The PDK used here is IHP SG13G2 with a modified .lib file: the timing, capacitance and power values were changed, while the .lef, .gds and wire RC files are unchanged. All results below are for the modified .lib, and differ from what the original PDK gives.

==> src/rtl/addsub_serial.sv <==
// Digit-serial two's complement adder/subtractor: DIGIT bits per clock, NDIG clocks per operation.
// Optional feature: define ADDSUB_SAT_EN to saturate the result on signed overflow.
module addsub_serial #(
  parameter int WIDTH = 32,
  parameter int DIGIT = 8
) (
  input  logic             clk,
  input  logic             rst_n,
  input  logic             in_valid,
  output logic             in_ready,
  input  logic [WIDTH-1:0] a,
  input  logic [WIDTH-1:0] b,
  input  logic             sub,
  output logic             out_valid,
  input  logic             out_ready,
  output logic [WIDTH-1:0] ans,
  output logic             cout,
  output logic             v,
  output logic             z,
  output logic             n
);

  localparam int NDIG = WIDTH / DIGIT;
  localparam int KW   = (NDIG > 1) ? $clog2(NDIG) : 1;
  localparam logic [KW-1:0] KLAST = KW'(NDIG - 1);

  typedef enum logic [1:0] {IDLE, RUN, DONE} state_t;

  state_t state, state_nxt;

  logic [WIDTH-1:0] a_p0;
  logic [WIDTH-1:0] bx_p0;
  logic             carry;
  logic [KW-1:0]    k;

  logic [DIGIT:0]       dsum;
  logic [WIDTH+DIGIT-1:0] cat;
  logic [WIDTH-1:0]     raw;
  logic [WIDTH-1:0]     final_ans;
  logic                 cmsb_in;
  logic                 ovf;
  logic                 last;

`ifdef ADDSUB_SAT_EN
  function automatic logic [WIDTH-1:0] saturate(input logic [WIDTH-1:0] val,
                                                input logic ovf_in,
                                                input logic a_sign);
    logic signed [WIDTH-1:0] res;
    res = val;
    if (ovf_in) begin
      res = a_sign ? {1'b1, {(WIDTH-1){1'b0}}} : {1'b0, {(WIDTH-1){1'b1}}};
    end
    return res;
  endfunction
`endif

  always_ff @(posedge clk or negedge rst_n) begin
    if (!rst_n) state <= IDLE;
    else        state <= state_nxt;
  end

  always_comb begin
    state_nxt = state;
    case (state)
      IDLE:    if (in_valid) state_nxt = RUN;
      RUN:     if (last) state_nxt = DONE;
      DONE:    if (out_ready) state_nxt = IDLE;
      default: state_nxt = IDLE;
    endcase
  end

  assign in_ready  = (state == IDLE);
  assign out_valid = (state == DONE);
  assign last      = (k == KLAST);

  // Operands shift right one digit per RUN edge so the active digit is always the low one;
  // result digits enter at the top so the full word is aligned after NDIG edges.
  assign dsum    = {1'b0, a_p0[DIGIT-1:0]} + {1'b0, bx_p0[DIGIT-1:0]} + {{DIGIT{1'b0}}, carry};
  assign cat     = {dsum[DIGIT-1:0], ans};
  assign raw     = cat[WIDTH+DIGIT-1:DIGIT];
  assign cmsb_in = raw[WIDTH-1] ^ a_p0[DIGIT-1] ^ bx_p0[DIGIT-1];
  assign ovf     = cmsb_in ^ dsum[DIGIT];

`ifdef ADDSUB_SAT_EN
  assign final_ans = saturate(raw, ovf, a_p0[DIGIT-1]);
`else
  assign final_ans = raw;
`endif

  always_ff @(posedge clk) begin
    if (state == IDLE && in_valid) begin
      a_p0  <= a;
      bx_p0 <= b ^ {WIDTH{sub}};
    end else if (state == RUN) begin
      a_p0  <= a_p0 >> DIGIT;
      bx_p0 <= bx_p0 >> DIGIT;
    end
  end

  always_ff @(posedge clk or negedge rst_n) begin
    if (!rst_n) begin
      carry <= 1'b0;
      k     <= '0;
      ans   <= '0;
      cout  <= 1'b0;
      v     <= 1'b0;
      z     <= 1'b0;
      n     <= 1'b0;
    end else if (state == IDLE && in_valid) begin
      carry <= sub;
      k     <= '0;
    end else if (state == RUN) begin
      carry <= dsum[DIGIT];
      k     <= k + 1'b1;
      if (last) begin
        ans  <= final_ans;
        cout <= dsum[DIGIT];
        v    <= ovf;
        z    <= (final_ans == '0);
        n    <= final_ans[WIDTH-1];
      end else begin
        ans  <= raw;
      end
    end
  end

endmodule

==> config.mk <==
export PLATFORM = ihp-sg13g2
export DESIGN_NAME = addsub_serial
export DESIGN_NICKNAME = d
export VERILOG_FILES = /design/src/rtl/addsub_serial.sv
export SDC_FILE = /design/constraint.sdc
export NUM_CORES = 1
export LEC_CHECK = 0
export BUFFER_PORTS_ARGS = -buffer_cell sg13g2_buf_4
export CORE_ASPECT_RATIO = 1.4
export CORE_MARGIN = 22
export CORE_UTILIZATION = 55
export DETAILED_ROUTE_END_ITERATION = 16
export LIB_FILES = /design/modified/sg13g2_stdcell_typ_1p20V_25C.lib
export PLACE_DENSITY_LB_ADDON = 0.08
export REMOVE_ABC_BUFFERS = 1
export SYNTH_ARGS = -nofsm -noshare
export SYNTH_HDL_FRONTEND = slang
export SYNTH_SLANG_ARGS = --single-unit
==> constraint.sdc <==
create_clock -name clk -period 1.19 [get_ports clk]
set_input_delay 0.0595 -clock clk [delete_from_list [all_inputs] [get_ports clk]]
set_output_delay 0.0595 -clock clk [all_outputs]
set_load 0.05 [all_outputs]
==> ihp-sg13g2_excerpts/config.mk <==
# Excerpt of ihp-sg13g2/config.mk
# The design's config.mk overrides what is set with ?=.
export DONT_USE_CELLS += \
sg13g2_lgcp_1 \
sg13g2_sighold \
sg13g2_slgcp_1 \
sg13g2_dfrbp_2
export IO_PLACER_V ?= Metal2
export IO_PLACER_H ?= Metal3
export MIN_ROUTING_LAYER    ?= Metal2
export MAX_ROUTING_LAYER    ?= Metal5
==> ihp-sg13g2_excerpts/tech.lef <==
# Excerpt of ihp-sg13g2/lef/sg13g2_tech.lef
LAYER Metal1
  TYPE ROUTING ;
  DIRECTION HORIZONTAL ;
  PITCH 0.42 ;
  WIDTH 0.16 ;
END Metal1
LAYER Metal2
  TYPE ROUTING ;
  DIRECTION VERTICAL ;
  PITCH 0.48 ;
  WIDTH 0.20 ;
END Metal2
LAYER Metal3
  TYPE ROUTING ;
  DIRECTION HORIZONTAL ;
  PITCH 0.42 ;
  WIDTH 0.20 ;
END Metal3
LAYER Metal4
  TYPE ROUTING ;
  DIRECTION VERTICAL ;
  PITCH 0.48 ;
  WIDTH 0.20 ;
END Metal4
LAYER Metal5
  TYPE ROUTING ;
  DIRECTION HORIZONTAL ;
  PITCH 0.42 ;
  WIDTH 0.20 ;
END Metal5
# Excerpt of ihp-sg13g2/lef/sg13g2_stdcell.lef
SITE CoreSite
  CLASS CORE ;
  SIZE 0.48 BY 3.78 ;
END CoreSite
==> ihp-sg13g2_excerpts/setRC.tcl <==
# Excerpt of ihp-sg13g2/setRC.tcl
# kohm/um and pF/um, for estimates until the routed wires are extracted.
set_layer_rc -layer Metal2 -resistance 2.53519E-03 -capacitance 1.69121E-04
set_layer_rc -layer Metal3 -resistance 1.54329E-03 -capacitance 1.82832E-04
set_layer_rc -layer Metal4 -resistance 6.31424E-04 -capacitance 1.66454E-04
set_layer_rc -layer Metal5 -resistance 6.84051E-04 -capacitance 8.57431E-05
set_wire_rc -signal -resistance 2.07259E-03 -capacitance 1.73072E-04
set_wire_rc -clock -resistance 2.48603E-03 -capacitance 1.44812E-04
==> ihp-sg13g2_excerpts/modified/cells.lib <==
/* modified .lib: these are not the original PDK's values */
/* Excerpt of the modified library that the flow read. Cells: for some kinds of gate, the type with
   the most total area after synthesis of run 1. It also covers part of the worst setup path after
   layout of run 1. Some of that path's arcs have their delay table, with only the index points near
   the path's slews and loads. Of an arc's conditions, only those that set its delay on the path are
   kept. The other tables are samples, cut to their first index points. Other cells, attributes and
   tables are omitted. */
/* /design/modified/sg13g2_stdcell_typ_1p20V_25C.lib (modified) */
library (sg13g2_stdcell_typ_1p20V_25C) {
  delay_model : table_lookup;
  capacitive_load_unit (1,pf);
  leakage_power_unit : "1pW";
  time_unit : "1ns";
  voltage_unit : "1V";
  input_threshold_pct_fall : 50;
  input_threshold_pct_rise : 50;
  nom_voltage : 1.2;
  output_threshold_pct_fall : 50;
  output_threshold_pct_rise : 50;
  slew_lower_threshold_pct_fall : 20;
  slew_lower_threshold_pct_rise : 20;
  slew_upper_threshold_pct_fall : 80;
  slew_upper_threshold_pct_rise : 80;
  power_lut_template (POWER_7x7ds1) {
    variable_1 : input_transition_time;
    variable_2 : total_output_net_capacitance;
  }
  lu_table_template (TIMING_DELAY_7x7ds1) {
    variable_1 : input_net_transition;
    variable_2 : total_output_net_capacitance;
  }
  power_lut_template (passive_POWER_7x1ds1) {
    variable_1 : input_transition_time;
  }
  cell (sg13g2_a21o_1) {
    area : 12.7008;
    pin (X) {
      direction : "output";
      function : "((A1*A2)+B1)";
      max_capacitance : 0.3;
      timing () {
        related_pin : "A2";
        timing_sense : positive_unate;
        timing_type : combinational;
        when : "!B1";
        cell_rise (TIMING_DELAY_7x7ds1) {
          index_1 ("0.0186, 0.0966");
          index_2 ("0.001, 0.0234");
          values ( \
            "0.0542022, 0.0993779", \
            "0.075463, 0.12091" \
          );
        }
      }
    }
    pin (A1) {
      direction : "input";
      capacitance : 0.0025817;
      rise_capacitance : 0.00257448;
      fall_capacitance : 0.00258893;
    }
    pin (A2) {
      direction : "input";
      capacitance : 0.00266697;
      rise_capacitance : 0.00270882;
      fall_capacitance : 0.00262512;
    }
    pin (B1) {
      direction : "input";
      capacitance : 0.00250005;
      rise_capacitance : 0.00256116;
      fall_capacitance : 0.00243894;
    }
  }
  cell (sg13g2_a22oi_1) {
    area : 10.8486;
    cell_leakage_power : 76.3758;
    pin (Y) {
      direction : "output";
      function : "!((A1*A2)+(B1*B2))";
      max_capacitance : 0.3;
      internal_power () {
        related_pin : "B2";
        rise_power (POWER_7x7ds1) {
          index_1 ("0.0186, 0.0966");
          index_2 ("0.001, 0.0234, 0.039");
          values ( \
            "0.00228175, 0.00249721, 0.00248681", \
            "0.00204825, 0.00229782, 0.0023511" \
          );
        }
      }
    }
    pin (A1) {
      direction : "input";
      capacitance : 0.00294843;
      rise_capacitance : 0.00292654;
      fall_capacitance : 0.00297032;
    }
    pin (A2) {
      direction : "input";
      capacitance : 0.00294091;
      rise_capacitance : 0.00298971;
      fall_capacitance : 0.00289211;
    }
    pin (B1) {
      direction : "input";
      capacitance : 0.00288598;
      rise_capacitance : 0.0030163;
      fall_capacitance : 0.00275567;
    }
    pin (B2) {
      direction : "input";
      capacitance : 0.00286462;
      rise_capacitance : 0.00292485;
      fall_capacitance : 0.0028044;
    }
  }
  cell (sg13g2_and2_1) {
    area : 9.072;
    cell_leakage_power : 49.5396;
    pin (X) {
      direction : "output";
      function : "(A*B)";
      max_capacitance : 0.3;
    }
    pin (A) {
      direction : "input";
      capacitance : 0.0020849;
      rise_capacitance : 0.00208638;
      fall_capacitance : 0.00208341;
    }
    pin (B) {
      direction : "input";
      capacitance : 0.00207962;
      rise_capacitance : 0.00212339;
      fall_capacitance : 0.00203585;
    }
  }
  cell (sg13g2_and4_1) {
    area : 14.5152;
    pin (X) {
      direction : "output";
      function : "(A*B*C*D)";
      max_capacitance : 0.3;
      timing () {
        related_pin : "B";
        timing_sense : positive_unate;
        timing_type : combinational;
        cell_rise (TIMING_DELAY_7x7ds1) {
          index_1 ("0.0186, 0.0966, 0.174");
          index_2 ("0.001, 0.0234, 0.039");
          values ( \
            "0.0688948, 0.11383, 0.138112", \
            "0.0848048, 0.129894, 0.154431", \
            "0.0975024, 0.143381, 0.168017" \
          );
        }
      }
    }
    pin (A) {
      direction : "input";
      capacitance : 0.00194321;
      rise_capacitance : 0.00193225;
      fall_capacitance : 0.00195417;
    }
    pin (B) {
      direction : "input";
      capacitance : 0.00204655;
      rise_capacitance : 0.00207481;
      fall_capacitance : 0.00201827;
    }
    pin (C) {
      direction : "input";
      capacitance : 0.00204278;
      rise_capacitance : 0.00207868;
      fall_capacitance : 0.00200688;
    }
    pin (D) {
      direction : "input";
      capacitance : 0.0020493;
      rise_capacitance : 0.00209294;
      fall_capacitance : 0.00200565;
    }
  }
  cell (sg13g2_buf_1) {
    area : 7.2576;
    cell_leakage_power : 46.3331;
    pin (X) {
      direction : "output";
      function : "A";
      max_capacitance : 0.3;
      timing () {
        related_pin : "A";
        timing_sense : positive_unate;
        timing_type : combinational;
        cell_rise (TIMING_DELAY_7x7ds1) {
          index_1 ("0.0186, 0.0966, 0.174");
          index_2 ("0.001, 0.0234");
          values ( \
            "0.0506949, 0.117621", \
            "0.0846338, 0.152213", \
            "0.105864, 0.174195" \
          );
        }
      }
    }
    pin (A) {
      direction : "input";
      capacitance : 0.0026708;
      rise_capacitance : 0.00270542;
      fall_capacitance : 0.00263618;
    }
  }
  cell (sg13g2_dfrbpq_1) {
    area : 48.9888;
    cell_leakage_power : 239.943;
    pin (Q) {
      direction : "output";
      function : "IQ";
      max_capacitance : 0.3;
      timing () {
        related_pin : "CLK";
        timing_sense : non_unate;
        timing_type : rising_edge;
        cell_fall (TIMING_DELAY_7x7ds1) {
          index_1 ("0.0186, 0.0966");
          index_2 ("0.0234, 0.039");
          values ( \
            "0.161021, 0.187673", \
            "0.190077, 0.216834" \
          );
        }
      }
    }
    pin (CLK) {
      direction : "input";
      capacitance : 0.00326822;
      rise_capacitance : 0.00350383;
      fall_capacitance : 0.00299334;
      internal_power () {
        rise_power (passive_POWER_7x1ds1) {
          index_1 ("0.0186, 0.0966, 0.174");
          values ( \
            "0.0135876, 0.0131124, 0.0131449" \
          );
        }
      }
    }
    pin (D) {
      direction : "input";
      capacitance : 0.00167515;
      rise_capacitance : 0.00166325;
      fall_capacitance : 0.00168707;
    }
    pin (RESET_B) {
      direction : "input";
      capacitance : 0.00600226;
      rise_capacitance : 0.00601398;
      fall_capacitance : 0.00599249;
    }
    ff (IQ,IQN) {
      clear : "RESET_B'";
      clocked_on : "CLK";
      next_state : "D";
    }
  }
  cell (sg13g2_inv_1) {
    area : 5.4432;
    cell_leakage_power : 27.0914;
    pin (Y) {
      direction : "output";
      function : "!(A)";
      max_capacitance : 0.3;
      timing () {
        related_pin : "A";
        timing_sense : negative_unate;
        timing_type : combinational;
        cell_rise (TIMING_DELAY_7x7ds1) {
          index_1 ("0.0186, 0.0966, 0.174");
          index_2 ("0.001, 0.0234");
          values ( \
            "0.0183026, 0.0755582", \
            "0.0354517, 0.113367", \
            "0.0440188, 0.143317" \
          );
        }
      }
    }
    pin (A) {
      direction : "input";
      capacitance : 0.00344094;
      rise_capacitance : 0.00350304;
      fall_capacitance : 0.00337885;
    }
  }
  cell (sg13g2_mux2_1) {
    area : 18.144;
    cell_leakage_power : 147.803;
    pin (X) {
      direction : "output";
      function : "(!S*A0)+(S*A1)";
      max_capacitance : 0.3;
      timing () {
        related_pin : "A0";
        timing_sense : positive_unate;
        timing_type : combinational;
        cell_rise (TIMING_DELAY_7x7ds1) {
          index_1 ("0.0186, 0.0966");
          index_2 ("0.001, 0.0234, 0.039");
          values ( \
            "0.049768, 0.0942547, 0.122218", \
            "0.0721395, 0.116836, 0.14486" \
          );
        }
      }
    }
    pin (A0) {
      direction : "input";
      capacitance : 0.00228005;
      rise_capacitance : 0.00231487;
      fall_capacitance : 0.00224523;
    }
    pin (A1) {
      direction : "input";
      capacitance : 0.00236538;
      rise_capacitance : 0.00240006;
      fall_capacitance : 0.0023307;
    }
    pin (S) {
      direction : "input";
      capacitance : 0.00414125;
      rise_capacitance : 0.0041792;
      fall_capacitance : 0.0041033;
    }
  }
  cell (sg13g2_nand2_1) {
    area : 7.2576;
    cell_leakage_power : 53.6221;
    pin (Y) {
      direction : "output";
      function : "!(A*B)";
      max_capacitance : 0.3;
      internal_power () {
        related_pin : "B";
        rise_power (POWER_7x7ds1) {
          index_1 ("0.0186, 0.0966");
          index_2 ("0.001, 0.0234, 0.039");
          values ( \
            "0.00209078, 0.00224892, 0.00222247", \
            "0.00192727, 0.00210301, 0.00210858" \
          );
        }
      }
    }
    pin (A) {
      direction : "input";
      capacitance : 0.00285707;
      rise_capacitance : 0.00289836;
      fall_capacitance : 0.00281578;
    }
    pin (B) {
      direction : "input";
      capacitance : 0.00294834;
      rise_capacitance : 0.00306507;
      fall_capacitance : 0.0028316;
    }
  }
  cell (sg13g2_nand4_1) {
    area : 10.8864;
    pin (Y) {
      direction : "output";
      function : "!(A*B*C*D)";
      max_capacitance : 0.3;
      timing () {
        related_pin : "C";
        timing_sense : negative_unate;
        timing_type : combinational;
        cell_fall (TIMING_DELAY_7x7ds1) {
          index_1 ("0.0966, 0.174, 0.3294, 0.6408");
          index_2 ("0.001, 0.0234, 0.039");
          values ( \
            "0.0691944, 0.189487, 0.270617", \
            "0.0810236, 0.206692, 0.28828", \
            "0.0984964, 0.237594, 0.321787", \
            "0.121997, 0.290275, 0.381883" \
          );
        }
      }
      timing () {
        related_pin : "D";
        timing_sense : negative_unate;
        timing_type : combinational;
        cell_fall (TIMING_DELAY_7x7ds1) {
          index_1 ("0.0966, 0.174");
          index_2 ("0.001, 0.0234, 0.039");
          values ( \
            "0.071804, 0.19139, 0.272511", \
            "0.08349, 0.206868, 0.288343" \
          );
        }
      }
    }
    pin (A) {
      direction : "input";
      capacitance : 0.00284232;
      rise_capacitance : 0.00287345;
      fall_capacitance : 0.00281118;
    }
    pin (B) {
      direction : "input";
      capacitance : 0.00298024;
      rise_capacitance : 0.00307591;
      fall_capacitance : 0.00288455;
    }
    pin (C) {
      direction : "input";
      capacitance : 0.00299878;
      rise_capacitance : 0.00310704;
      fall_capacitance : 0.00289052;
    }
    pin (D) {
      direction : "input";
      capacitance : 0.00296935;
      rise_capacitance : 0.00309006;
      fall_capacitance : 0.00284865;
    }
  }
  cell (sg13g2_nor2_1) {
    area : 7.2576;
    cell_leakage_power : 57.2172;
    pin (Y) {
      direction : "output";
      function : "!(A+B)";
      max_capacitance : 0.3;
    }
    pin (A) {
      direction : "input";
      capacitance : 0.00304068;
      rise_capacitance : 0.00301218;
      fall_capacitance : 0.00306918;
    }
    pin (B) {
      direction : "input";
      capacitance : 0.00291906;
      rise_capacitance : 0.00299277;
      fall_capacitance : 0.00284534;
    }
  }
  cell (sg13g2_nor2b_1) {
    area : 9.072;
    pin (Y) {
      direction : "output";
      function : "!(A+!B_N)";
      max_capacitance : 0.3;
      timing () {
        related_pin : "A";
        timing_sense : negative_unate;
        timing_type : combinational;
        cell_rise (TIMING_DELAY_7x7ds1) {
          index_1 ("0.0186, 0.0966");
          index_2 ("0.001, 0.0234");
          values ( \
            "0.0349688, 0.166407", \
            "0.0576716, 0.201326" \
          );
        }
      }
    }
    pin (A) {
      direction : "input";
      capacitance : 0.00292348;
      rise_capacitance : 0.00299738;
      fall_capacitance : 0.00284958;
    }
    pin (B_N) {
      direction : "input";
      capacitance : 0.00226593;
      rise_capacitance : 0.00229613;
      fall_capacitance : 0.00223574;
    }
  }
  cell (sg13g2_nor4_1) {
    area : 10.8864;
    pin (Y) {
      direction : "output";
      function : "!(A+B+C+D)";
      max_capacitance : 0.3;
      timing () {
        related_pin : "B";
        timing_sense : negative_unate;
        timing_type : combinational;
        cell_rise (TIMING_DELAY_7x7ds1) {
          index_1 ("0.0186, 0.0966, 0.174");
          index_2 ("0.001, 0.0234");
          values ( \
            "0.109863, 0.374038", \
            "0.134675, 0.400066", \
            "0.151267, 0.42086" \
          );
        }
      }
    }
    pin (A) {
      direction : "input";
      capacitance : 0.00298675;
      rise_capacitance : 0.0029524;
      fall_capacitance : 0.00302109;
    }
    pin (B) {
      direction : "input";
      capacitance : 0.003003;
      rise_capacitance : 0.00299387;
      fall_capacitance : 0.00301212;
    }
    pin (C) {
      direction : "input";
      capacitance : 0.00297233;
      rise_capacitance : 0.00298617;
      fall_capacitance : 0.00295848;
    }
    pin (D) {
      direction : "input";
      capacitance : 0.00283259;
      rise_capacitance : 0.00292446;
      fall_capacitance : 0.00274073;
    }
  }
  cell (sg13g2_o21ai_1) {
    area : 9.072;
    cell_leakage_power : 55.7216;
    pin (Y) {
      direction : "output";
      function : "!((A1+A2)*B1)";
      max_capacitance : 0.3;
      timing () {
        related_pin : "A1";
        timing_sense : negative_unate;
        timing_type : combinational;
        cell_rise (TIMING_DELAY_7x7ds1) {
          index_1 ("0.0186, 0.0966");
          index_2 ("0.001, 0.0234, 0.039");
          values ( \
            "0.0621626, 0.207973, 0.307815", \
            "0.0886739, 0.23811, 0.338215" \
          );
        }
      }
    }
    pin (A1) {
      direction : "input";
      capacitance : 0.00384357;
      rise_capacitance : 0.00394917;
      fall_capacitance : 0.00373797;
    }
    pin (A2) {
      direction : "input";
      capacitance : 0.00380828;
      rise_capacitance : 0.0040214;
      fall_capacitance : 0.00359517;
    }
    pin (B1) {
      direction : "input";
      capacitance : 0.00365898;
      rise_capacitance : 0.00376157;
      fall_capacitance : 0.00355639;
    }
  }
  cell (sg13g2_or2_1) {
    area : 9.072;
    cell_leakage_power : 57.4475;
    pin (X) {
      direction : "output";
      function : "(A+B)";
      max_capacitance : 0.3;
      timing () {
        related_pin : "A";
        timing_sense : positive_unate;
        timing_type : combinational;
        cell_rise (TIMING_DELAY_7x7ds1) {
          index_1 ("0.0186, 0.0966, 0.174");
          index_2 ("0.001, 0.0234, 0.039");
          values ( \
            "0.054112, 0.117447, 0.159143", \
            "0.0897892, 0.153627, 0.195373", \
            "0.112797, 0.177469, 0.219177" \
          );
        }
      }
    }
    pin (A) {
      direction : "input";
      capacitance : 0.00229594;
      rise_capacitance : 0.00228715;
      fall_capacitance : 0.00230472;
    }
    pin (B) {
      direction : "input";
      capacitance : 0.00213632;
      rise_capacitance : 0.00218453;
      fall_capacitance : 0.0020881;
    }
  }
  cell (sg13g2_tiehi) {
    area : 7.2576;
    cell_leakage_power : 21.4845;
    pin (L_HI) {
      direction : "output";
      function : "1";
    }
  }
  cell (sg13g2_xor2_1) {
    area : 14.5152;
    cell_leakage_power : 72.0786;
    pin (X) {
      direction : "output";
      function : "(A^B)";
      max_capacitance : 0.3;
      timing () {
        related_pin : "A";
        timing_sense : non_unate;
        timing_type : combinational;
        cell_rise (TIMING_DELAY_7x7ds1) {
          index_1 ("0.0186, 0.0966, 0.174");
          index_2 ("0.001, 0.0234");
          values ( \
            "0.0346485, 0.112494", \
            "0.0515304, 0.132023", \
            "0.0618615, 0.148462" \
          );
        }
      }
    }
    pin (A) {
      direction : "input";
      capacitance : 0.00511329;
      rise_capacitance : 0.00517415;
      fall_capacitance : 0.00505242;
    }
    pin (B) {
      direction : "input";
      capacitance : 0.00457069;
      rise_capacitance : 0.00464293;
      fall_capacitance : 0.00449846;
    }
  }
}
# results with the modified .lib
# --- Yosys cells after proc, flatten, opt, wreduce, memory -nomap -nowiden ---
# Index checks and enable logic that the tools add are counted.
totals:
  input_bits: 69
  word_cells: 43
  out_inout_bits: 38
  reg_bits: 105
classes:
  bitwise: 5
  n_eq_ne: 6
  n_addsub: 3
  n_mux: 12
  n_reduce_logical: 7
ops:
  columns: ["operator", "n"]
  rows:
  - ["$mux W32", 4]
  - ["$logic_not A32 Y1", 1]
  - ["$xor A32 B32 Y32", 1]
  - ["$mux W2", 5]
  - ["$add A8 B8 Y9", 1]
  - ["$add A9 B1 Y9", 1]
  - ["$pmux W2 S3", 1]
  - ["$reduce_and A3 Y1", 2]
  - ["$eq A2 B2 Y1 const B", 2]
  - ["$ne A2 B2 Y1 const B", 2]
  - ["$xor A1 B1 Y1", 3]
  - ["$add A2 B1 Y2 const B", 1]
  - ["$eq A2 B1 Y1 const B", 1]
  - ["$logic_not A2 Y1", 1]
  - ["$mux W1", 2]
  - ["$ne A2 B1 Y1 const B", 1]
  - ["$reduce_and A2 Y1", 1]
  - ["$reduce_bool A2 Y1", 1]
  - ["$logic_and A1 B1 Y1", 1]
  - ["$not A1 Y1", 1]

# --- Depth between registers and ports, before layout ---
# Gate-level depths: netlist of run 1.
logic_depth:
  ltp_word: 5
  mapped_depth: 9
  ltp_nobuf: 7

# --- Worst setup path before layout of run 1 ---
# Ideal clock, no wire load.
synth_timing:
  path_kind: "reg-to-reg"
  from: "register state[1]"
  to: "register carry"
  required_time_ns: 1.096
  synth_period_minus_slack_ns: 1.127
  n_path_buf: 3
  setup_time_ns: 0.094
  setup_slack_ns: 0.063
  path_stages_with_launch: 9
  t_arrival_ns: 1.033
  cell_sequence: "dfrbpq_1 nor2_1 and2_1 buf_2 nor2_1 buf_2 buf_2 a221oi_1 o21ai_1"
synth_between:
  elab_chain_len: 3
  word_cells_on_any_way: 5
  classes_between: "eq/ne (1); mux (1); reduce/logical (3)"
synth_lines:
  columns: ["item", "line_no", "rtl"]
  rows:
  - ["from (decl)", "29", "state_t state, state_nxt;"]
  - ["from (signal assigned)", "59", "else state <= state_nxt;"]
  - ["$logic_not A2 Y1 *", null, null]
  - ["net in_ready", "10", "output logic in_ready,"]
  - ["$logic_and A1 B1 Y1 *", "109", "end else if (state == IDLE && in_valid) begin"]
  - ["$mux W1 or $reduce_bool A2 Y1 (tied branches)", null, null]
  - ["to (signal assigned)", "110", "carry <= sub;"]
  - ["to (signal assigned)", "113", "carry <= dsum[DIGIT];"]
  - ["to (decl)", "33", "logic carry;"]
# Mark *: on every way through the listed nets, which the timed path passes. The rest lies on a longest branch.
# A chain may end at the register's enable or synchronous reset.

# --- Final worst setup path of run 1 ---
layout_timing:
  from: "register ans[22]"
  to: "register z"
layout_between:
  elab_chain_len: 1
layout_lines:
  columns: ["item", "line_no", "rtl"]
  rows:
  - ["from (decl)", "16", "output logic [WIDTH-1:0] ans,"]
  - ["from (signal assigned)", "116", "ans <= final_ans;"]
  - ["from (signal assigned)", "122", "ans <= raw;"]
  - ["$logic_not A32 Y1", "119", "z <= (final_ans == '0);"]
  - ["to (signal assigned)", "119", null]
  - ["to (decl)", "19", "output logic z,"]
# No other way between the ends.

# --- The excerpt's cells in the synthesized netlist of run 1 ---
synth_cells_by_type:
  columns: ["cell_type", "n", "total_area_um2"]
  rows:
  - ["dfrbpq_1", 105, 5143.8]
  - ["nand2_1", 119, 863.7]
  - ["a22oi_1", 50, 542.4]
  - ["mux2_1", 25, 453.6]
  - ["xor2_1", 30, 435.5]
  - ["o21ai_1", 33, 299.4]
  - ["buf_1", 28, 203.2]
  - ["nor2_1", 11, 79.8]
  - ["nand4_1", 7, 76.2]
  - ["nor4_1", 5, 54.4]
  - ["a21o_1", 4, 50.8]
  - ["inv_1", 9, 49.0]
  - ["or2_1", 4, 36.3]
  - ["and2_1", 2, 18.1]
  - ["nor2b_1", 2, 18.1]
  - ["and4_1", 1, 14.5]
  - ["tiehi", 1, 7.3]
  - ["types not in the excerpt (12)", 61, 704.0]
  - ["total", 497, 9050.2]

# --- Slew, load and delay along the final worst setup path of run 1 ---
# With extracted wires. A load is pins plus wire; the timer also models wire resistance, so a delay can differ from the table's value at that load.
layout_path_start:
  path_kind: "reg-to-reg"
  launch_clock_arrival_ns: 0.3263
layout_arcs:
  columns: ["cell_type", "arc", "edges", "input_wire_delay_ns", "input_slew_ns", "load_cap_pF", "cell_delay_ns"]
  rows:
  - ["dfrbpq_1", "CLK -> Q", "rise -> fall", 0.0000, 0.0314, 0.0272, 0.1720]
  - ["nor4_1", "A -> Y", "fall -> rise", 0.0006, 0.0687, 0.0105, 0.2424]
  - ["nand4_1", "C -> Y", "rise -> fall", 0.0002, 0.2251, 0.0050, 0.1101]
  - ["nor4_1", "B -> Y", "fall -> rise", 0.0000, 0.0726, 0.0059, 0.1848]
  - ["nand4_1", "D -> Y", "rise -> fall", 0.0001, 0.1555, 0.0041, 0.0978]
  - ["nor2b_1", "A -> Y", "fall -> rise", 0.0000, 0.0583, 0.0029, 0.0583]
  - ["and4_1", "B -> X", "rise -> rise", 0.0000, 0.0493, 0.0044, 0.0820]
  - ["a21o_1", "A2 -> X", "rise -> rise", 0.0000, 0.0236, 0.0032, 0.0601]
layout_path_end:
  t_arrival_ns: 1.3348
  required_time_ns: 1.4326
  setup_slack_ns: 0.0978

# results with the modified .lib
==> metrics.md, run 1 <==
| Metric | Value |
|---|---|
| Die Span Y | 196 um |
| DP HPWL | 13700 um |
| Final hold violations | 0 |
| Routability cong. | 0.549 |
| Footprint of the multi-input gates | 3570 um2 |
| DP Cell Count | 688 |
| Drt drc | 0 |
| Max-fanout violation count | 1 |
| # Max-Cap Violations | 0 |
| Peak Freq | 916 MHz |
| N_diodes | 0 |
| Final Max Slew Viols | 0 |
| Final period utilization | 0.918 |
| Crit path capture type | register |
| Seq/Total Area, Yosys | 0.568 |
| Core area | ~16000 um2 |
| Final std cells w/o fill | 784 |
| Vias in the first global route | 4569 |
| Minimum clock period | ~1.1 ns |
| CTS Sinks | 105 |
| P_sw | between 5000 and 6000 uW |
| #FFs+latches synth | around 110 |
| Post-Synthesis Cells | just under 500 |
| Clock-pin slew on the worst setup and hold paths | 0.03 ns |
| Die area | 29800 um2 |
| Setup total negative slack | 0 ns |
| Tot Pwr | 18200 uW |
| Skew final | 0.00402 ns |
| Layout Nets | 848 |
| Reg area | between 5000 and 6000 um2 |
| Sequential power share | 0.525 |
| Routed wl Metal3 | 7360 um |
| Slew Limit Headroom | 0.891 |
| Startpoint Class | register |
| Wire per inst | 24.4 um |
| H-Tree Depth | 4 |
| Metal2 wire length | 11300 um |
| Finished Cell Area | 13200 um2 |
| Distinct cells, synth | 29 |
| Critical path peak fanout | 4 |
| Failing checks | fanout limit |
| CTS-repair resized insts | 0 |
| Router iterations before antenna repair | 4 |
| WL Metal4 | 412 um |
| Sw frac | 0.290 |
| TritonCTS clock tree | built |
| Dpl cell area | roughly 11000 um2 |
| Grt ovf | 0 |
| Fill cells | 566 |
| Crit path DAT | 1.33 ns |
| Synth top area share | 0.568 |
| Port buffer count | between 100 and 150 |
| Syn avg cell area | around 18 um2 |
| Starting DRT DRC Count | 290 |
| Clock share of power | 0.168 |
| Power share of the combinational group | 0.307 |
| Die Wd | roughly 150 um |
| Total Wirelength | 19100 um |
| Min Hold Slack | ~0.11 ns |
| Ports | ~110 |
| Area growth from synthesis to layout | 45.3% |
| Vias per inst | 5.51 |
| Via count | 4321 |
| Post-synth top area cell | dfrbpq_1 |
| Num tapcells | 0 |
| RSZ-0062 raised after global routing | false |
| Critical Path RT | 1.43 ns |
| Worst reg2reg setup slack | 0.1 ns |
| Slew @ Worst Pin | 0.273 ns |
| Final setup fails | 0 |
| HP Class | input pin to register |
| Max Buffers Root-to-Sink | 2 |
| Initial antenna violation count | 0 |
| Power density cells | about 1400 nW/um2 |
| Synthesized area | 9050 um2 |
| Largest net degree at the start of global routing | 17 |
| Worst skew pair latency | 0.33 ns |
| Yosys warnings | 1 |
| Global-route wire length before repair | 30400 um |
| Int Power | between 10000 and 15000 uW |
| Final antenna-violating net count | 0 |
| CTS buffer count | 17 |
| Total track usage | 0.0899 |
| Leakage | 0.130 uW |
| Std cell rows | 39 |
| WS Path Type | register to register |
| Root Driver | buf_8 |
| Share of cells above drive strength 1 | 0.166 |
| Status | finished, violations left |
| Largest cells by area after synthesis | dfrbpq_1 57%, nand2_1 9.5%, a22oi_1 6.0%, mux2_1 5.0%, xor2_1 4.8% |
| VDD IR max | 20100 uV |
| Initial Util | 0.569 |
## repair_timing
action / CTS / global route
setup buffers: 0 / 0
endpoints found under the hold margin: 68 / 0
hold buffers: 72 / 0
## state kept, by name, summed over array words and instances, names as in the netlist
name   count
bx_p0     32
k          2
cout       1
carry      1
state      2
a_p0      32
ans       32
v          1
z          1
n          1
## cell usage in the layout, fill, tap and decap left out
master and n:
tiehi 64, o21ai_1 33, buf_4 107, nor2b_2 1, and4_1 1, nor4_1 5
or2_1 4, dlygate4sd3_1 72, nor3_1 1, dfrbpq_1 105, or3_1 2, and2_1 2
nand4_1 7, buf_2 5, xor2_1 30, buf_16 16, a22oi_1 50, nor2b_1 2
a21o_1 4, mux2_1 25, nand3_1 22, xnor2_1 18, nor2_1 11, nand2_1 119
inv_1 16, a21oi_1 5, buf_8 1, a221oi_1 1, or4_1 2, nand2b_1 3
buf_1 50
## path summary, 6_finish.rpt
| check | end | cells after the start | from |
|---|---|---|---|
| worst max-delay path | z$_DFFE_PN0P_ | 7 | ans[22]$_DFFE_PN0P_ |
| worst min-delay path | bx_p0[24]$_SDFFCE_PN0P_ | 4 | sub |
| worst max register to register | z$_DFFE_PN0P_ | 7 | ans[22]$_DFFE_PN0P_ |
| worst min register to register | bx_p0[16]$_DFFE_PP_ | 2 | bx_p0[16]$_DFFE_PP_ |
| max in group asynchronous | n$_DFFE_PN0P_ | 3 | rst_n |
| min in group asynchronous | ans[2]$_DFFE_PN0P_ | 2 | rst_n |
## cell usage after synthesis
master,count
nand2_1,119
dfrbpq_1,105
a22oi_1,50
o21ai_1,33
xor2_1,30
buf_1,28
mux2_1,25
nand3_1,22
xnor2_1,18
nor2_1,11
inv_1,9
nand4_1,7
a21oi_1,5
nor4_1,5
a21o_1,4
or2_1,4
buf_2,3
nand2b_1,3
and2_1,2
buf_4,2
nor2b_1,2
or3_1,2
or4_1,2
a221oi_1,1
and4_1,1
buf_8,1
nor2b_2,1
nor3_1,1
tiehi,1
## power by group through the flow
stage	sequential, uW	clock (uW)	combinational, uW
floorplan	10200	0	2630
global placement	9530	0	5240
detailed placement	9590	0	5330
CTS	9540	3100	5570
global route	9700	3220	6090
finish	9540	3040	5580
## logic make-up after synthesis
group,after synthesis,share of synthesized area
and+or+nand+nor,182,0.162
other,1,0.000802
DFF,105,0.568
xor gates and xnor gates,48,0.0770
muxes,25,0.0501
AOI/OAI and AO/OA,93,0.105
buffers and inverters,43,0.0367
## worst max-delay path, stage by stage (launching register included)
cell and delay, ns:
dfrbpq_1 0.17, nor4_1 0.24, nand4_1 0.11, nor4_1 0.18, nand4_1 0.10, nor2b_1 0.06, and4_1 0.08, a21o_1 0.06
## layout make-up
type / count / area share
repair buffers: 234 / 0.239
inverters: 9 / 0.00373
tie cells: 64 / 0.0353
clock inverters: 7 / 0.00290
flip-flops and latches: 105 / 0.391
multi-input cells: 348 / 0.271
clock buffers: 17 / 0.0570
## per-stage QoR
step	worst slack (ns)	util
final	0.0978	0.826
after global routing	0.00480	0.826
after CTS	0.103	0.826
after detailed placement	0.125	0.703
after global placement	0.154	0.703
after floorplan	-0.671	-
## layer usage
metal	vias up	GRT usage	part of all wire
Metal5	-	0	0
Metal4	0	0.000915	0.022
Metal3	69	0.123	0.39
Metal2	1948	0.251	0.59
Metal1	2304	-	-
Note: power is estimated with default switching activity, not from simulation.
==> inputs of run 2 (changes only) <==
--- a/config.mk
+++ b/config.mk
@@ -6,9 +6,11 @@
 export NUM_CORES = 1
 export LEC_CHECK = 0
 export BUFFER_PORTS_ARGS = -buffer_cell sg13g2_buf_4
+export CELL_PAD_IN_SITES_DETAIL_PLACEMENT = 2
+export CELL_PAD_IN_SITES_GLOBAL_PLACEMENT = 2
 export CORE_ASPECT_RATIO = 1.4
 export CORE_MARGIN = 22
-export CORE_UTILIZATION = 55
+export CORE_UTILIZATION = 37
 export DETAILED_ROUTE_END_ITERATION = 16
 export LIB_FILES = /design/modified/sg13g2_stdcell_typ_1p20V_25C.lib
 export PLACE_DENSITY_LB_ADDON = 0.08
# results with the modified .lib
==> run 2 against run 1 <==
Net effect: the flow still finishes with violations (fanout limit); sequential power increased by 0.4%; total power rose by 1.7%; clock-buffer cell count stayed put; setup slack improved by 0.017 ns; routed wire length up 20%; maximum frequency grew 1.6%; flip-flop and latch count unchanged; register-to-register slack better by 0.02 ns; critical endpoint is now cout$_DFFE_PN0P_; largest cell class unchanged; highest routed layer unchanged.
==> metrics.md, run 2 (synthesis gave the netlist of run 1 again) <==
| Metric | Value |
|---|---|
| Place WS | 0.0646 ns |
| Crit path capture type | register |
| Area growth from synthesis to layout | 45.2% |
| CTS Sinks | 105 |
| Status | finished, violations left |
| Final hold violations | 0 |
| Slew Limit Headroom | 0.893 |
| Failing checks | fanout limit |
| Routed wl Metal3 | 9060 um |
| Fill cells | 1394 |
| Core area | 24000 um2 |
| VDD IR max | 22100 uV |
| Global-route wire length before repair | 35500 um |
| Die Wd | 176 um |
| Drt drc | 0 |
| Footprint of the multi-input gates | roughly 3600 um2 |
| Max-fanout violation count | 1 |
| Final Max Slew Viols | 0 |
| Commonest cells after routing, fill and taps aside | 119 x nand2_1, 108 x buf_4, 105 x dfrbpq_1 |
| Crit path DAT | 1.32 ns |
| Worst setup margin | 0.115 ns |
| Skew final | ~0.02 ns |
| HP Class | input pin to register |
| Final antenna-violating net count | 0 |
| TritonCTS clock tree | built |
| Metal2 wire length | 13600 um |
| Root Driver | buf_8 |
| Finished Cell Area | 13100 um2 |
| Final setup fails | 0 |
| Initial antenna violation count | 0 |
| Setup total negative slack | 0 ns |
| DP HPWL | 16400 um |
| Total track usage | 0.0794 |
| CP max stage cell | dfrbpq_1 |
| Leakage | 0.304 uW |
| Reg area | around 5000 um2 |
| Vias in the first global route | 4850 |
| CP peak stage delay | 0.19 ns |
| Layout Nets | 848 |
| Initial Util | 0.378 |
| H-Tree Depth | 4 |
| N_diodes | 0 |
| WL Metal4 | around 370 um |
| Worst reg2reg setup slack | roughly 0.11 ns |
| Via count | 4386 |
| Minimum clock period | 1.08 ns |
| Router iterations before antenna repair | 4 |
| WS Path Type | register to register |
| Starting DRT DRC Count | 189 |
| Critical Path RT | 1.44 ns |
| Die Span Y | between 200 and 250 um |
| Ports | around 110 |
| Final period utilization | 0.904 |
| Worst skew pair latency | 0.34 ns |
| CTS buffer count | 17 |
| Grt ovf | 0 |
| Commonest non-fill, non-tap cell in the layout | nand2_1 |
| Power density cells | 1410 nW/um2 |
| Std cell rows | between 40 and 50 |
| Critical Path, Cell by Cell | o21ai_1, a21oi_1, a22oi_1, o21ai_1, nand3_1, buf_1, a21oi_1, nand2b_1 |
| Share of cells above drive strength 1 | 0.173 |
| Num tapcells | 0 |
| Largest regs | a_p0 x32, ans x32, bx_p0 x32 |
| Startpoint Class | register |
| Port buffer count | 106 |
| Slew @ Worst Pin | 0.269 ns |
| Critical path peak fanout | 5 |
| Clock-pin slew on the worst setup and hold paths | 0.03 ns |
| Die area | a little over 40000 um2 |
| Largest net degree at the start of global routing | 17 |
| Peak Freq | just over 900 MHz |
| Wire per inst | 29.4 um |
| Vias per inst | 5.59 |
| Dpl cell area | approximately 11000 um2 |
| Max Buffers Root-to-Sink | 2 |
| # Max-Cap Violations | 0 |
| Max layer used | Metal4 |
| Total Wirelength | around 23000 um |
| Routability cong. | 0.524 |
-- run 2: changes by cell type in the layout (fill, tap and decap cells not counted), sizes merged --
cell         previous run  this run
buf                   179       182
dlygate4sd3            72        69
-- run 2: repair_timing --
| action | CTS | global route |
|---|---|---|
| resized for setup | 0 | 2 |
| hold buffers | 68 | 1 |
| setup buffers | 0 | 2 |
| endpoints found under the setup margin | 0 | 15 |
| endpoints found under the hold margin | 66 | 1 |
-- run 2: worst paths after layout --
check	start	to	depth (start not counted)
worst max register to register	carry$_DFFE_PN0P_	cout$_DFFE_PN0P_	8
worst max-delay path	carry$_DFFE_PN0P_	cout$_DFFE_PN0P_	8
worst min-delay path	sub	bx_p0[28]$_SDFFCE_PN0P_	4
worst min register to register	a_p0[19]$_DFFE_PP_	a_p0[19]$_DFFE_PP_	2
max in group asynchronous	rst_n	ans[3]$_DFFE_PN0P_	3
min in group asynchronous	rst_n	z$_DFFE_PN0P_	2
-- run 2: layout make-up --
class,instances,share of cell area
clock buffers,17,0.0570
clock inverters,7,0.00290
inverters,9,0.00373
multi-input cells,348,0.272
flip-flops and latches,105,0.391
tie cells,64,0.0353
repair buffers,234,0.238
-- run 2: metrics by stage --
step | hold WS, ns | cells | utilization | power (uW)
2_1_floorplan | 0.134 | 526 | - | 12900
3_3_place_gp | 0.199 | 689 | 0.468 | 15000
3_5_place_dp | 0.201 | 689 | 0.468 | 15200
4_1_cts | 0.0185 | 781 | 0.547 | 18500
5_1_grt | 0.156 | 784 | 0.549 | 19400
6_report | 0.145 | 784 | 0.549 | 18500
-- run 2: critical path: cells and delay by family (launching register included) --
kind | cells | cell delay (ns)
flops | 1 | 0.19
buf+inv | 1 | 0.11
simple gates | 2 | 0.17
compound gates | 5 | 0.51
-- run 2: power by group --
part           total, uW  internal (uW)  switching, uW
clock               3080           1900           1170
sequential          9580           8720            858
combinational       5810           2290           3530
-- run 2: metal layers --
metal | vias to the layer above | global-route usage
Metal5 | - | 0
Metal4 | 0 | 0.00216
Metal3 | 38 | 0.108
Metal2 | 2040 | 0.222
Metal1 | 2308 | -
==> inputs of run 3 (changes only) <==
--- a/config.mk
+++ b/config.mk
@@ -11,6 +11,7 @@
 export CORE_ASPECT_RATIO = 1.4
 export CORE_MARGIN = 22
 export CORE_UTILIZATION = 37
+export CTS_BUF_LIST = sg13g2_buf_8 sg13g2_buf_16
 export DETAILED_ROUTE_END_ITERATION = 16
 export LIB_FILES = /design/modified/sg13g2_stdcell_typ_1p20V_25C.lib
 export PLACE_DENSITY_LB_ADDON = 0.08
==> constraint.sdc (replaced) <==
create_clock -name clk -period 1.19 [get_ports clk]
set_input_delay 0.119 -clock clk [delete_from_list [all_inputs] [get_ports clk]]
set_output_delay 0.119 -clock clk [all_outputs]
set_load 0.05 [all_outputs]
# results with the modified .lib
==> run 3 against run 2 <==
Net effect: the run still ends with fanout limit unresolved; maximum frequency up 0.48%; flip-flop and latch count unchanged; cell count down 0.77%; sequential power about the same; global-route usage about the same; die area unchanged; final area down 0.46%; largest cell class unchanged; largest power group unchanged.
==> metrics.md, run 3 (synthesis gave the netlist of run 1 again) <==
| Metric | Value |
|---|---|
| Worst setup margin | 0.120 ns |
| Status | finished, violations left |
| Clock-pin slew on the worst setup and hold paths | 0.03 ns |
| Dpl cell area | 11200 um2 |
| Power density cells | 1410 nW/um2 |
| Slew @ Worst Pin | 0.264 ns |
| # Max-Cap Violations | 0 |
| Starting DRT DRC Count | 183 |
| Total Wirelength | 22900 um |
| CP max stage cell | dfrbpq_1 |
| Ports | 107 |
| Share of cells above drive strength 1 | 0.176 |
| HP Class | input pin to register |
| Crit path DAT | around 1.3 ns |
| Port buffer count | 106 |
| Die Span Y | 229 um |
| Post-CTS Setup Bufs | 0 |
| Slew Limit Headroom | 0.895 |
| Die area | approximately 40000 um2 |
| Global-route wire length before repair | between 30000 and 40000 um |
| Min Hold Slack | between 0.01 and 0.015 ns |
| VDD IR max | 46700 uV |
| Routability cong. | around 0.52 |
| Final period utilization | 0.899 |
| Largest regs | a_p0 x32, ans x32, bx_p0 x32 |
| CTS buffer count | 17 |
| Final std cells w/o fill | between 700 and 800 |
| Place WS | 0.114 ns |
| Critical Path, Cell by Cell | o21ai_1, a21oi_1, a22oi_1, o21ai_1, nand3_1, xnor2_1, a21o_1 |
| Final setup fails | 0 |
| Router iterations before antenna repair | 4 |
| Max-fanout violation count | 1 |
| Area growth from synthesis to layout | 44.5% |
| H-Tree Depth | 4 |
| Grt ovf | 0 |
| N_diodes | 0 |
| Critical path peak fanout | 5 |
| WS Path Type | register to register |
| Num tapcells | 0 |
| Most common cell on crit path | o21ai_1 |
| RSZ-0062 raised after global routing | true |
| Startpoint Class | register |
| Leakage | 0.304 uW |
| Final Max Slew Viols | 0 |
| Total track usage | 0.0793 |
| Drt drc | 0 |
| Setup total negative slack | 0 ns |
| Routed wl Metal3 | 8920 um |
| Final antenna-violating net count | 0 |
| Initial antenna violation count | 0 |
| Max Buffers Root-to-Sink | 2 |
| CTS Sinks | 105 |
| R2R depth | 7 |
| Initial Util | 0.378 |
| Core area | 24000 um2 |
| DP Cell Count | roughly 700 |
| Worst skew pair latency | 0.33 ns |
| CP peak stage delay | between 0.15 and 0.2 ns |
| Hold Path Depth | 4 |
| Crit path capture type | register |
| Finished Cell Area | 13100 um2 |
| WL Metal4 | 158 um |
| Commonest cells after routing, fill and taps aside | 119 x nand2_1, 108 x buf_4, 105 x dfrbpq_1 |
| DP HPWL | 16600 um |
| Skew final | 0.00719 ns |
| Metal2 wire length | around 14000 um |
| Vias per inst | about 5.6 |
| TritonCTS clock tree | built |
| Root Driver | buf_8 |
| Commonest non-fill, non-tap cell in the layout | nand2_1 |
| Wire per inst | 29.4 um |
| Failing checks | fanout limit |
| Final hold violations | 0 |
| Largest net degree at the start of global routing | 17 |
| Die Wd | 176 um |
| Vias in the first global route | 4782 |
| Critical Path RT | 1.43 ns |
| Minimum clock period | 1.07 ns |
| Via count | approximately 4.3k |
| Std cell rows | 48 |
| Peak Freq | 935 MHz |
| Fill cells | 1421 |
| Layout Nets | 842 |
run 3: cell count changes in the layout (fill, tap and decap cells not counted):
cell / before / now
dlygate4sd3_1: 69 / 66
nor4_1: 5 / 4
buf_1: 47 / 44
nor4_2: 0 / 1
run 3: timing repair:
| action | CTS | global route |
|---|---|---|
| endpoints found under the hold margin | 67 | 0 |
| gates resized for setup | 0 | 1 |
| hold buffers | 66 | 0 |
| endpoints found under the setup margin | 0 | 3 |
run 3: path summary, 6_finish.rpt:
path	startpoint	slack, ns	endpoint
min in group asynchronous	rst_n	0.38	ans[31]$_DFFE_PN0P_
max	carry$_DFFE_PN0P_	0.12	z$_DFFE_PN0P_
max reg2reg	carry$_DFFE_PN0P_	0.12	z$_DFFE_PN0P_
max in group asynchronous	rst_n	0.50	ans[20]$_DFFE_PN0P_
min reg2reg	bx_p0[11]$_DFFE_PP_	0.21	bx_p0[11]$_DFFE_PP_
min	sub	0.01	bx_p0[18]$_DFFE_PP_
run 3: layout make-up:
cell class / count / area, um2 / area share
clock buffers: 17 / 749 / 0.0573
clock inverters: 7 / 38.1 / 0.00291
inverters: 9 / 49.0 / 0.00375
multi-input cells: 348 / 3580 / 0.274
flip-flops and latches: 105 / 5140 / 0.393
tie cells: 64 / 464 / 0.0355
repair buffers: 228 / 3060 / 0.234
run 3: worst max-delay path: cells and delay by family, from the launching register on:
family	cells	cell delay, ns
flops	1	0.19
compound gates	5	0.52
simple gates	1	0.14
xor+xnor	1	0.14
run 3: per-layer routing:
layer   vias up  global-route usage  part of all wire
Metal2     2012               0.222              0.60
Metal4        2            0.000908            0.0069
Metal3       35               0.108              0.39
Metal1     2288                   -                 -
Metal5        -                   0           0.00074
run 3: per-stage QoR:
| stage | power (uW) | utilization |
|---|---|---|
| final | 18400 | 0.546 |
| after global routing | 19400 | 0.546 |
| after CTS | 18500 | 0.546 |
| after detailed placement | 15200 | 0.468 |
| after global placement | 15000 | 0.468 |
| after floorplan | 12900 | - |
run 3: power by group:
part / switching [uW] / total (uW) / internal [uW]
Combinational: 3470 / 5730 / 2260
Sequential: 870 / 9590 / 8720
Clock: 1190 / 3090 / 1900
